[src/rtl/duty_slew_pkg.sv]
// duty_slew_pkg: shared types and constants for the duty slew controller.
//   state_e        FSM state encoding (2 bits)
//   MODE_960HZ/MODE_SERVO  mode select values driven on sel_o
//   SERVO_MAX_DEF  default duty ceiling while in servo mode
package duty_slew_pkg;

    typedef enum logic [1:0] {
        IDLE   = 2'd0,
        RAMP   = 2'd1,
        DRAIN  = 2'd2,
        SWITCH = 2'd3
    } state_e;

    localparam logic MODE_960HZ = 1'b0;
    localparam logic MODE_SERVO = 1'b1;

    localparam int SERVO_MAX_DEF = 15;

endpackage

[src/rtl/duty_slew_ctrl_sync_stable.sv]
// sync_stable: 2-flop synchroniser followed by a stability filter.
//   clk, rst_n  clock, synchronous active-low reset
//   d_i         raw asynchronous input, W bits
//   q_o         accepted value; updates only after STABLE_CYC identical
//               synchronised samples (2 + STABLE_CYC cycles after d_i settles)
module sync_stable #(
    parameter int W          = 1,
    parameter int STABLE_CYC = 16
) (
    input  logic         clk,
    input  logic         rst_n,
    input  logic [W-1:0] d_i,
    output logic [W-1:0] q_o
);

    localparam int CW = $clog2(STABLE_CYC + 1);
    // STABLE_CYC identical samples means STABLE_CYC-1 back-to-back matches.
    localparam logic [CW-1:0] HIT = CW'(STABLE_CYC - 1);

    logic [W-1:0]  s1, s2, prev;
    logic [CW-1:0] cnt, cnt_n;

    always_comb begin
        cnt_n = cnt;
        if (s2 != prev)
            cnt_n = '0;
        else if (cnt != HIT)
            cnt_n = cnt + CW'(1);
    end

    always_ff @(posedge clk) begin
        if (!rst_n) begin
            s1   <= '0;
            s2   <= '0;
            prev <= '0;
            cnt  <= '0;
            q_o  <= '0;
        end else begin
            s1   <= d_i;
            s2   <= s1;
            prev <= s2;
            cnt  <= cnt_n;
            if (cnt_n == HIT)
                q_o <= s2;
        end
    end

endmodule

[src/rtl/duty_slew_ctrl.sv]
// duty_slew_ctrl: setpoint stage ahead of the PWM generator.
//   clk, rst_n     clock, synchronous active-low reset
//   ena            block enable; low freezes FSM/counters/outputs
//   target_i       raw requested duty code (async)
//   sel_req_i      raw mode request, 0 = 960 Hz, 1 = 50 Hz servo (async)
//   period_tick_i  one-cycle pulse per PWM period
//   duty_o, sel_o  applied duty code and mode to the PWM stage
//   busy_o         high whenever the FSM is not IDLE
//   done_o         one-cycle pulse when duty_o reaches the accepted target
// Duty is slewed by STEP once every RATE_DIV PWM periods; any mode change
// first drains duty to zero so the new mode never starts on a large pulse.
module duty_slew_ctrl
    import duty_slew_pkg::*;
#(
    parameter int WIDTH      = 7,
    parameter int STEP       = 1,
    parameter int RATE_DIV   = 4,
    parameter int STABLE_CYC = 16,
    parameter int SERVO_MAX  = SERVO_MAX_DEF
) (
    input  logic             clk,
    input  logic             rst_n,
    input  logic             ena,
    input  logic [WIDTH-1:0] target_i,
    input  logic             sel_req_i,
    input  logic             period_tick_i,
    output logic [WIDTH-1:0] duty_o,
    output logic             sel_o,
    output logic             busy_o,
    output logic             done_o
);

    localparam logic [WIDTH:0]   STEP_W    = (WIDTH + 1)'(STEP);
    localparam logic [WIDTH-1:0] SMAX      = WIDTH'(SERVO_MAX);
    localparam logic [7:0]       RATE_LAST = 8'(RATE_DIV - 1);

    logic [WIDTH-1:0] tgt_acc, eff_tgt, duty_q, duty_n;
    logic             mode_acc, sel_q, sel_n, done_q, done_n;
    logic [7:0]       rate_cnt, rate_n;
    logic             run, slew_evt, clr_rate;
    state_e           state, state_n;

    sync_stable #(.W(WIDTH), .STABLE_CYC(STABLE_CYC)) u_sync_tgt (
        .clk (clk), .rst_n (rst_n), .d_i (target_i), .q_o (tgt_acc)
    );

    sync_stable #(.W(1), .STABLE_CYC(STABLE_CYC)) u_sync_sel (
        .clk (clk), .rst_n (rst_n), .d_i (sel_req_i), .q_o (mode_acc)
    );

    // One bounded step toward goal; the extra bit keeps the distance
    // comparison free of wrap, and a short distance lands exactly on goal.
    function automatic logic [WIDTH-1:0] slew_to(input logic [WIDTH-1:0] cur,
                                                 input logic [WIDTH-1:0] goal);
        logic [WIDTH:0] c, g, r;
        c = {1'b0, cur};
        g = {1'b0, goal};
        r = g;
        if (g > c) begin
            if (g - c > STEP_W) r = c + STEP_W;
        end else if (c - g > STEP_W) begin
            r = c - STEP_W;
        end
        return r[WIDTH-1:0];
    endfunction

    // Clamp follows the accepted mode, so a pending servo request already
    // limits the goal the ramp after SWITCH heads for.
    assign eff_tgt  = (mode_acc == MODE_SERVO && tgt_acc > SMAX) ? SMAX : tgt_acc;
    assign run      = (state == RAMP) || (state == DRAIN);
    assign slew_evt = run && period_tick_i && (rate_cnt == RATE_LAST);

    always_comb begin
        state_n  = state;
        duty_n   = duty_q;
        sel_n    = sel_q;
        done_n   = 1'b0;
        clr_rate = 1'b0;
        case (state)
            IDLE: begin
                if (mode_acc != sel_q) begin
                    state_n  = DRAIN;
                    clr_rate = 1'b1;
                end else if (eff_tgt != duty_q) begin
                    state_n  = RAMP;
                    clr_rate = 1'b1;
                end
            end
            RAMP: begin
                // Mode request wins over any target movement.
                if (mode_acc != sel_q) begin
                    state_n  = DRAIN;
                    clr_rate = 1'b1;
                end else if (duty_q == eff_tgt) begin
                    state_n = IDLE;
                    done_n  = 1'b1;
                end else if (slew_evt) begin
                    duty_n = slew_to(duty_q, eff_tgt);
                end
            end
            DRAIN: begin
                if (duty_q == '0)
                    state_n = SWITCH;
                else if (slew_evt)
                    duty_n = slew_to(duty_q, '0);
            end
            SWITCH: begin
                // duty_q is zero here; a reverted request leaves sel unchanged.
                sel_n    = mode_acc;
                state_n  = RAMP;
                clr_rate = 1'b1;
            end
            default: state_n = IDLE;
        endcase
    end

    always_comb begin
        rate_n = rate_cnt;
        if (clr_rate || !run)
            rate_n = '0;
        else if (period_tick_i)
            rate_n = slew_evt ? 8'd0 : rate_cnt + 8'd1;
    end

    always_ff @(posedge clk) begin
        if (!rst_n) begin
            state    <= IDLE;
            duty_q   <= '0;
            sel_q    <= MODE_960HZ;
            done_q   <= 1'b0;
            rate_cnt <= '0;
        end else if (ena) begin
            state    <= state_n;
            duty_q   <= duty_n;
            sel_q    <= sel_n;
            done_q   <= done_n;
            rate_cnt <= rate_n;
        end else begin
            done_q   <= 1'b0;
        end
    end

    assign duty_o = duty_q;
    assign sel_o  = sel_q;
    assign busy_o = (state != IDLE);
    assign done_o = done_q & ena;

endmodule

[config.mk]
export PLATFORM = asap7
export DESIGN_NAME = duty_slew_ctrl
export DESIGN_NICKNAME = d
export VERILOG_FILES = /design/src/rtl/duty_slew_pkg.sv /design/src/rtl/duty_slew_ctrl_sync_stable.sv /design/src/rtl/duty_slew_ctrl.sv
export SDC_FILE = /design/constraint.sdc
export NUM_CORES = 1
export LEC_CHECK = 0
export BUFFER_PORTS_ARGS = -buffer_cell BUFx4_ASAP7_75t_R
export CORE_ASPECT_RATIO = 1.75
export CORE_MARGIN = 3
export CORE_UTILIZATION = 30
export CORNER = TC
export CTS_CLUSTER_DIAMETER = 30
export DETAILED_ROUTE_END_ITERATION = 10
export GPL_TIMING_DRIVEN = 1
export PLACE_DENSITY = 0.43
export SLEW_MARGIN = 10
export SYNTH_ARGS = -nofsm -noshare
export SYNTH_HDL_FRONTEND = slang
export SYNTH_SLANG_ARGS = --single-unit
[constraint.sdc]
# times in ps, capacitances in fF
create_clock -name clk -period 1470 [get_ports clk]
set_input_delay 73.5 -clock clk [delete_from_list [all_inputs] [get_ports clk]]
set_output_delay 73.5 -clock clk [all_outputs]
set_load 2 [all_outputs]
==> impl_metrics.csv, run 1 <==
group,metric,value,unit
status,outcome,"complete, no violations",
yosys,syn_area,55.03,sq um
yosys,yosysMostFrequentCell,"DFFHQNx1",
yosys,ys_top_cells_by_count,"DFFHQNx1, INVx1, AND2x2",
cells_and_area,n_antenna_cell,0,
grt,use_m2,0.06523,
clock_tree,cts_max_path_buffers,2,
grt,grtUsageTotal,0.03640,
yosys,ys_async_sr_fraction,0,
drt,wirelength,1.145,mm
critical_path,crit_type,"reg -> reg",
timing,hold_violations,0,
clock_tree,numCtsBuffers,9,
drt,drcViolationCount,0,
drt,route.m4.wl,80,um
placement,place_congestion,0.5544,
critical_path,critical_path_arrival,652,ps
yosys,synth_top_area_cell,"DFFHQNx1",
cells_and_area,ff_latch_area,17.79,sq um
timing,fmax,1.685,GHz
yosys,synthCells,445,
die,die_area,388.3,sq um
drt,dr.pass1.iters,3,
power,irDropWorstVdd,569.5,uV
clock_tree,cts.root.buffer_cell,"BUFx4",
grt,grtUsagem4,0.01529,
cells_and_area,drive_gt1_frac,0.3747,
yosys,ys.flop_type,"DFFHQNx1",
placement,hpwl,883.3,um
timing,fin_skew,4.274,ps
cells_and_area,area_growth,10.73,%
critical_path,critPathLaunchType,"register",
power,finalPower,0.0001063,W
clock_tree,cts_resized,0,
yosys,yosysTopAreaCellShare,0.3233,
drt,route.vias.total,3676,
clock_tree,clock-sinks,61,
die,core_area,179.1,sq um
timing,slew_headroom,0.5961,
yosys,synthTopCellsByArea,"DFFHQNx1, XNOR2x2, AND2x2, AO21x1, OA211x2",
clock_tree,clk_latency,64,ps
clock_tree,cts-htree-levels,3,
grt,grt_max_degree,56,
critical_path,cp.required,1528,ps
timing,setup_viol,0,
yosys,yosysWarnings,1,
drt,wl_per_cell,1.944,um
power,power_density,1745,nW/um^2
clock_tree,postCtsHoldBufs,0,
clock_tree,clk_pin_slew,23,ps
grt,use_m3,0.08164,
timing,period_needed,593.5,ps
yosys,synth_cell_types,42,
yosys,avgSynthCellArea,0.1237,sq um
drt,ant_nets,0,
die,die_x,16.24,um
power,power.leakage,62.99,nW
grt,grt-ovfl-total,0,
grt,busiest_layer,"M3",
clock_tree,postCtsSetupBuffers,0,
timing,worstMarginPinSlew,129.2,ps
critical_path,reg2reg_depth,14,
timing,whs,34.67,ps
hold_path,min_delay_path_depth,2,
timing,fin_tns_setup,0,ps
die,num_rows,65,
cells_and_area,multi_input_area,32.28,sq um
grt,grt_pass1_vias,3488,
yosys,synth.yosys.seq_area_share,0.3233,
die,ios,22,
cells_and_area,nets,468,
timing,rsz0062_at_grt,"no",
grt,grt_pass1_wl,1.776,mm
timing,timing.final.crit_share,0.4037,
die,start_util,0.3072,
drt,avgViaCountPerCell,6.241,
cells_and_area,fill_cells,904,
die,die-height,23.92,um
critical_path,path_max_fanout,19,
yosys,syn_nets,459,
drt,drt_iter0_drc,58,
timing,final_max_slew_viol_count,0,
job,drv_cap,0,
drt,routed-wl-m3,627,um
clock_tree,cts_tree,"built",
hold_path,hold_path.class,"in -> reg",
critical_path,cp-end-kind,"register",
drt,wl_m2,402,um
yosys,synth-seq-cells,61,
placement,portBuffers,21,
[final timing paths]
| path | from | to | slack, ps |
|---|---|---|---|
| worst max-delay path | u_sync_sel.q_o | duty_o[4] | 876 |
| worst min-delay path | target_i[5] | u_sync_tgt.s1[5] | 35 |
| worst max register to register | u_sync_sel.q_o | duty_o[4] | 876 |
| worst min register to register | u_sync_tgt.s1[1] | u_sync_tgt.s2[1] | 57 |
[per-stage QoR]
stage	setup slack (ps)	instance area, sq um	instances	utilization
finish	876.5	60.93	589	0.3402
detailed placement	881.4	58.58	573	0.3271
global placement	888.3	58.58	573	0.3271
global route	861.1	60.93	589	0.3402
floorplan	960.4	55.02	445	-
CTS	878.9	60.93	589	0.3402
[area by class of cell]
class                      instances  share of cell area
tap                              130             0.06222
sequential                        61              0.2919
clock inverter                     2            0.003350
clock buffer                      14             0.03518
inverter                          58             0.04235
multi-input combinational        303              0.5298
timing repair buffer              21             0.03518
[layout by cell type, fill, tap and decap left out, types with 2 or more instances in the layout]
cell type / n
DFFHQNx1: 61
INVx1: 55
AND2x2: 37
AO21x1: 36
AND3x1: 34
NAND2x1: 30
BUFx4: 30
OA211x2: 27
XNOR2x2: 26
OR3x1: 20
OA21x2: 18
NOR2x1: 13
AOI21x1: 10
AND4x1: 7
OR2x2: 6
OAI21x1: 6
XOR2x2: 4
INVx2: 3
AO31x2: 3
MAJx2: 3
AND4x2: 2
AND5x1: 2
AO32x1: 2
OR4x1: 2
FAx1: 2
BUFx2: 2
BUFx24: 2
INVx5: 2
[worst max-delay path, stage by stage (launching register included)]
cell      delay (ps)
DFFHQNx1          95
AO31x2            79
AND3x1            38
INVx1             14
FAx1              49
AND3x1            36
AOI211x1          13
OA31x2            36
XNOR2x1           14
AND5x1            38
AND4x2            45
OR2x2             34
NAND2x1           22
OA211x2           38
OA211x2           31
[layer usage]
metal  up-vias  share of wire
M1        1519              -
M4          28          0.070
M7           -              0
M2        2004           0.35
M6           0              0
M3         125           0.55
M5           0          0.030
[power by group]
part            total (W)  internal [W]  switching, W
clock           0.0000492     0.0000294     0.0000198
combinational  0.00000610    0.00000333    0.00000272
sequential      0.0000510     0.0000499   0.000000999
total            0.000106     0.0000827     0.0000235
[registers in the layout, summed over array words and instances (netlist names), 2 cells and up]
signal and cells:
u_sync_sel.cnt 5, u_sync_tgt.s2 7, u_sync_tgt.prev 7, state 2, rate_cnt 8, u_sync_tgt.cnt 5, duty_o 7, u_sync_tgt.s1 7
u_sync_tgt.q_o 7
[cell families after synthesis]
kind of cell    share of synthesized area
buf+inv                           0.09009
xor+xnor                          0.09062
simple gates                       0.2533
fa+ha+maj                         0.01457
flops                              0.3233
compound gates                     0.2281
Note: power is estimated with default switching activity, not from simulation.
==> run 2: changes to the inputs <==
==> constraint.sdc (replaced) <==
# times in ps, capacitances in fF
create_clock -name clk -period 568 [get_ports clk]
set_input_delay 28.4 -clock clk [delete_from_list [all_inputs] [get_ports clk]]
set_output_delay 28.4 -clock clk [all_outputs]
set_load 2 [all_outputs]
==> run 2 against run 1 <==
Effect of this change: register-to-register slack worse by 840 ps; count of clock-buffer cells in the layout fell by 2; die area did not move; largest cell class unchanged; highest routed layer unchanged.
==> impl_metrics.csv, run 2 (synthesis gave the netlist of run 1 again) <==
group,metric,value,unit
grt,grt_pass1_vias,3545,
hold_path,min_to,"u_sync_tgt.s1[1]",
cells_and_area,layout_common_cells,"DFFHQNx1, INVx1, AND2x2",
cells_and_area,n_antenna_cell,0,
critical_path,r2r-end,"duty_o[2]",
cells_and_area,post-route-util,0.3459,
power,comb_power_share,0.062,
clock_tree,clock-sinks,61,
die,core_area,179.1,sq um
timing,fin_skew,3.645,ps
power,finalPower,0.0002685,W
timing,slew_headroom,0.5716,
timing,worstMarginPinSlew,137.1,ps
cells_and_area,multi_input_area,32.28,sq um
clock_tree,cts.root.buffer_cell,"BUFx4",
timing,rsz0062_at_grt,"no",
drt,dr.pass1.iters,4,
cells_and_area,nets,481,
clock_tree,postCtsSetupBuffers,0,
power,p_clk_frac,0.447,
critical_path,critical_path_arrival,585,ps
clock_tree,clk_pin_slew,23,ps
clock_tree,cts_max_path_buffers,2,
grt,grt-ovfl-total,0,
critical_path,r2r_slack,41,ps
critical_path,critPathLaunchType,"register",
drt,avgViaCountPerCell,6.216,
clock_tree,cts_tree,"built",
timing,finalWorstSetupSlack,41.29,ps
grt,grt_max_degree,56,
critical_path,path_max_fanout,10,
critical_path,crit_type,"reg -> reg",
drt,wirelength,1.193,mm
power,power.leakage,64.12,nW
critical_path,cp.required,626,ps
timing,final_max_slew_viol_count,0,
critical_path,crit_path_top_delay_cell,"DFFHQNx1",
power,switching_share,0.2424,
power,power_frac_seq,0.491,
timing,fin_tns_setup,0,ps
critical_path,cpPeakStageDelay,66,ps
die,num_rows,65,
timing,period_needed,526.7,ps
hold_path,min_delay_path_depth,3,
hold_path,hold_path.class,"in -> reg",
status,outcome,"complete, no violations",
clock_tree,numCtsBuffers,9,
job,drv_cap,0,
drt,drcViolationCount,0,
die,die-height,23.92,um
critical_path,reg2reg_depth,14,
placement,place_congestion,0.5688,
timing,fmax,1.899,GHz
timing,hold_violations,0,
critical_path,path_cells,"AO31x2 -> AND3x1 -> INVx1 -> FAx1 -> AND3x1 -> AOI211x1 -> OA31x2 -> XNOR2x1 -> AND5x1 -> AND4x2 -> OR2x2 -> NAND2x1 -> OA211x2 -> OA211x2",
clock_tree,postCtsHoldBufs,9,
drt,drt_iter0_drc,92,
placement,portBuffers,21,
power,irDropWorstVdd,1874,uV
cells_and_area,largest_register,"rate_cnt",
grt,grtUsageTotal,0.03742,
drt,wl_per_cell,1.982,um
cells_and_area,largest_reg_flops,8,
critical_path,cp-end-kind,"register",
die,die_x,16.24,um
clock_tree,clk_latency,64,ps
timing,setup_viol,0,
grt,grt_pass1_wl,1.822,mm
power,switching_power,0.00006507,W
timing,timing.final.crit_share,0.9273,
clock_tree,cts_resized,0,
clock_tree,cts-htree-levels,3,
die,die_area,388.3,sq um
drt,ant_nets,0,
power,p_int,0.0002033,W
cells_and_area,final_common_cell,"DFFHQNx1",
cells_and_area,fill_cells,889,
placement,hpwl,903.4,um
power,power_density,4333,nW/um^2
drt,route.vias.total,3742,
cells_and_area,ff_latch_area,17.79,sq um
cells_and_area,area_growth,12.59,%
critical_path,rr_startpoint,"u_sync_tgt.q_o[4]",
hold_path,worstHoldStart,"target_i[1]",
die,ios,22,
timing,whs,5.612,ps
die,start_util,0.3072,
cells_and_area,drive_gt1_frac,0.3919,
placement,dp_worst_setup_slack,44.74,ps
==> run 2: cell count changes in the layout (fill, tap and decap cells not counted) <==
cell,previous run,this run
BUFx2,2,9
INVx3,0,1
BUFx24,2,1
BUFx10,1,2
CKINVDCx5p33,0,1
BUFx3,0,4
==> run 2: worst max-delay path: cells and delay by family (launching register included) <==
family	cells	cell delay [ps]
adder cells (fa/ha/maj)	1	49
AO/OA/AOI/OAI	5	166
flip-flops	1	66
buffers and inverters	1	13
XOR/XNOR	1	14
AND/OR/NAND/NOR	6	210
==> run 2: power groups by stage <==
stage	combinational (W)	clock, W	sequential [W]
after floorplan	0.0000132	0	0.000137
after global placement	0.0000158	0	0.000137
after detailed placement	0.0000159	0	0.000137
after CTS	0.0000169	0.000122	0.000132
after global routing	0.0000177	0.000126	0.000132
final	0.0000167	0.000120	0.000132
==> run 2: how the worst max path moves through the flow <==
stage,startpoint,to,slack [ps],cells past startpoint
after floorplan,u_sync_tgt.q_o[5],duty_o[5],58,15
after global placement,u_sync_tgt.q_o[4],duty_o[5],56,14
after detailed placement,u_sync_tgt.q_o[4],duty_o[5],45,14
after CTS,u_sync_tgt.q_o[4],duty_o[2],42,14
after global routing,u_sync_tgt.q_o[4],duty_o[2],23,14
final,u_sync_tgt.q_o[4],duty_o[2],41,14
==> run 2: metal layers <==
metal  track usage  routed length, um
M2         0.06655                417
M3         0.08262                642
M4         0.01479                 90
M5         0.01653                 43
M6               0                  0
M7               0                  0
==> run 2: final cells by class <==
class,count,share of cell area
repair buffers,34,0.05084
clock buffers,12,0.02848
multi-input cells,303,0.5211
inverters,58,0.04166
well taps,130,0.06119
flip-flops and latches,61,0.2871
clock inverters,4,0.009649
==> run 2: through the flow <==
step | area, sq um | cells
after floorplan | 55.02 | 445
after global routing | 61.95 | 602
after detailed placement | 58.93 | 577
after CTS | 61.95 | 602
final | 61.95 | 602
after global placement | 58.93 | 577
==> run 3: changes to the inputs <==
--- a/config.mk
+++ b/config.mk
@@ -13,7 +13,7 @@
 export CTS_CLUSTER_DIAMETER = 30
 export DETAILED_ROUTE_END_ITERATION = 10
 export GPL_TIMING_DRIVEN = 1
-export PLACE_DENSITY = 0.43
+export PLACE_DENSITY = 0.45
 export SLEW_MARGIN = 10
 export SYNTH_ARGS = -nofsm -noshare
 export SYNTH_HDL_FRONTEND = slang
==> constraint.sdc (replaced) <==
# times in ps, capacitances in fF
create_clock -name clk -period 433 [get_ports clk]
set_input_delay 21.65 -clock clk [delete_from_list [all_inputs] [get_ports clk]]
set_output_delay 21.65 -clock clk [all_outputs]
set_load 2 [all_outputs]
==> run 3 against run 2 <==
Effect of this change: the run now ends with setup timing unresolved; first-iteration DRC count is 55% lower; clock power hardly changed; die area did not move; sequential power increased by 31%; worst hold slack better by 1.1 ps; utilization up 1.3 points; wire length shrank 0.50%; sequential share of layout area shrank 1.1 points; worst setup slack got worse by 68 ps.
==> impl_metrics.csv, run 3 (synthesis gave the netlist of run 1 again) <==
group,metric,value,unit
clock_tree,cts_max_path_buffers,2,
timing,fmax,2.173,GHz
critical_path,cp.required,484,ps
cells_and_area,drive_gt1_frac,0.4396,
critical_path,cp-end-kind,"register",
grt,grt-ovfl-total,0,
cells_and_area,stdcell_area,64.31,sq um
cells_and_area,layout_common_cells,"DFFHQNx1, INVx1, AND2x2",
clock_tree,cts.root.buffer_cell,"BUFx4",
power,p_clk_frac,0.374,
drt,ant_nets,0,
drt,wirelength,1.187,mm
grt,grt_max_degree,56,
grt,grt_pass1_vias,3624,
placement,hpwl,911.9,um
cells_and_area,largest_register,"rate_cnt",
power,power_frac_seq,0.553,
die,ios,22,
clock_tree,clock-sinks,61,
cells_and_area,largest_reg_flops,8,
timing,setup_viol,7,
die,die_x,16.24,um
hold_path,hold_path.class,"in -> reg",
timing,slew_headroom,0.6347,
cells_and_area,area_growth,16.88,%
clock_tree,cts-htree-levels,3,
timing,finalWorstSetupSlack,-27.14,ps
grt,grtUsageTotal,0.03755,
timing,period_needed,460.1,ps
timing,worstMarginPinSlew,116.9,ps
power,comb_power_share,0.074,
power,switching_power,0.00008076,W
timing,fin_skew,4.695,ps
timing,rsz0062_at_grt,"yes",
critical_path,crit_path_top_delay_cell,"DFFHQNx1",
drt,route.vias.total,3868,
timing,timing.final.crit_share,1.063,
drt,drt_iter0_drc,41,
power,finalPower,0.0003130,W
timing,final_max_slew_viol_count,0,
clock_tree,clk_latency,64,ps
critical_path,cpPeakStageDelay,59,ps
power,power_density,4866,nW/um^2
cells_and_area,final_common_cell,"DFFHQNx1",
cells_and_area,nets,514,
critical_path,path_cells,"AO31x2 -> BUFx3 -> AO21x1 -> FAx1 -> MAJx2 -> MAJx2 -> XOR2x2 -> AND4x1 -> AO31x2 -> OA222x2 -> OA21x2 -> OA211x2",
timing,hold_violations,0,
power,switching_share,0.2580,
placement,place_congestion,0.5521,
critical_path,critical_path_arrival,511,ps
power,irDropWorstVdd,1456,uV
drt,dr.pass1.iters,4,
clock_tree,clk_pin_slew,23,ps
die,die-height,23.92,um
cells_and_area,n_antenna_cell,0,
placement,portBuffers,21,
placement,place_area,61.29,sq um
drt,avgViaCountPerCell,6.091,
critical_path,path_max_fanout,12,
critical_path,critPathLaunchType,"register",
die,die_area,388.3,sq um
drt,drcViolationCount,0,
status,violations,"setup timing",
power,power.leakage,69.80,nW
clock_tree,numCtsBuffers,9,
job,drv_cap,0,
power,p_int,0.0002321,W
grt,grt_pass1_wl,1.840,mm
die,core_area,179.1,sq um
drt,wl_per_cell,1.869,um
die,start_util,0.3072,
clock_tree,cts_tree,"built",
status,outcome,"complete, but fails checks",
critical_path,crit_type,"reg -> reg",
die,num_rows,65,
[run 3: cell count changes in the layout (fill, tap and decap cells not counted), sizes merged]
cell     change
INV          +2
CKINVDC      -1
BUF         +32
[run 3: cell type report]
class	instances	area (sq um)
fillers	920	114.8
multi-input cells	303	32.54
flip-flops and latches	61	17.79
repair buffers	67	6.036
well taps	130	3.791
inverters	58	2.624
clock buffers	11	1.108
clock inverters	5	0.4228
[run 3: worst max-delay path, delay by kind of cell (launching register included)]
| kind | cells | cell delay (ps) |
|---|---|---|
| XOR/XNOR | 1 | 33 |
| flip-flops | 1 | 59 |
| buffers and inverters | 1 | 34 |
| adder cells (fa/ha/maj) | 3 | 94 |
| AND/OR/NAND/NOR | 1 | 37 |
| AO/OA/AOI/OAI | 6 | 188 |
[run 3: power groups by stage]
stage / combinational [W] / clock [W] / sequential (W)
after CTS: 0.0000234 / 0.000120 / 0.000173
after detailed placement: 0.0000208 / 0 / 0.000180
after global routing: 0.0000244 / 0.000126 / 0.000173
after global placement: 0.0000207 / 0 / 0.000180
after floorplan: 0.0000173 / 0 / 0.000179
final: 0.0000230 / 0.000117 / 0.000173
[run 3: path summary, 6_finish.rpt]
check | from | endpoint | slack [ps] | cells past startpoint
worst max register to register | u_sync_sel.q_o | duty_o[5] | -27 | 12
worst min-delay path | ena | done_q | 7 | 3
worst max-delay path | u_sync_sel.q_o | duty_o[5] | -27 | 12
worst min register to register | u_sync_tgt.s1[1] | u_sync_tgt.s2[1] | 60 | 2
[run 3: through the flow]
stage	instances	TNS, ps	hold WS [ps]	setup WS (ps)	utilization
2_1_floorplan	445	-394.9	27.70	-73.47	-
3_3_place_gp	601	-137.0	52.22	-29.90	0.3422
3_5_place_dp	601	-158.7	52.32	-32.77	0.3422
4_1_cts	634	-175.0	3.891	-32.70	0.3577
5_1_grt	635	-245.3	3.595	-40.44	0.3591
6_report	635	-147.6	6.669	-27.14	0.3591
[run 3: repair_timing]
item / CTS / global route
pin swaps: 2 / 5
endpoints found under the setup margin: 7 / 7
setup buffers: 0 / 1
resized for setup: 0 / 4
endpoints found under the hold margin: 9 / 0
hold buffers: 17 / 0
[run 3: per-layer routing]
| layer | vias to the layer above | routed length (um) | GRT usage |
|---|---|---|---|
| M6 | 0 | 0 | 0 |
| M2 | 2112 | 422 | 0.06691 |
| M1 | 1612 | - | - |
| M4 | 23 | 70 | 0.01398 |
| M7 | - | 0 | 0 |
| M3 | 121 | 658 | 0.08566 |
| M5 | 0 | 35 | 0.01357 |
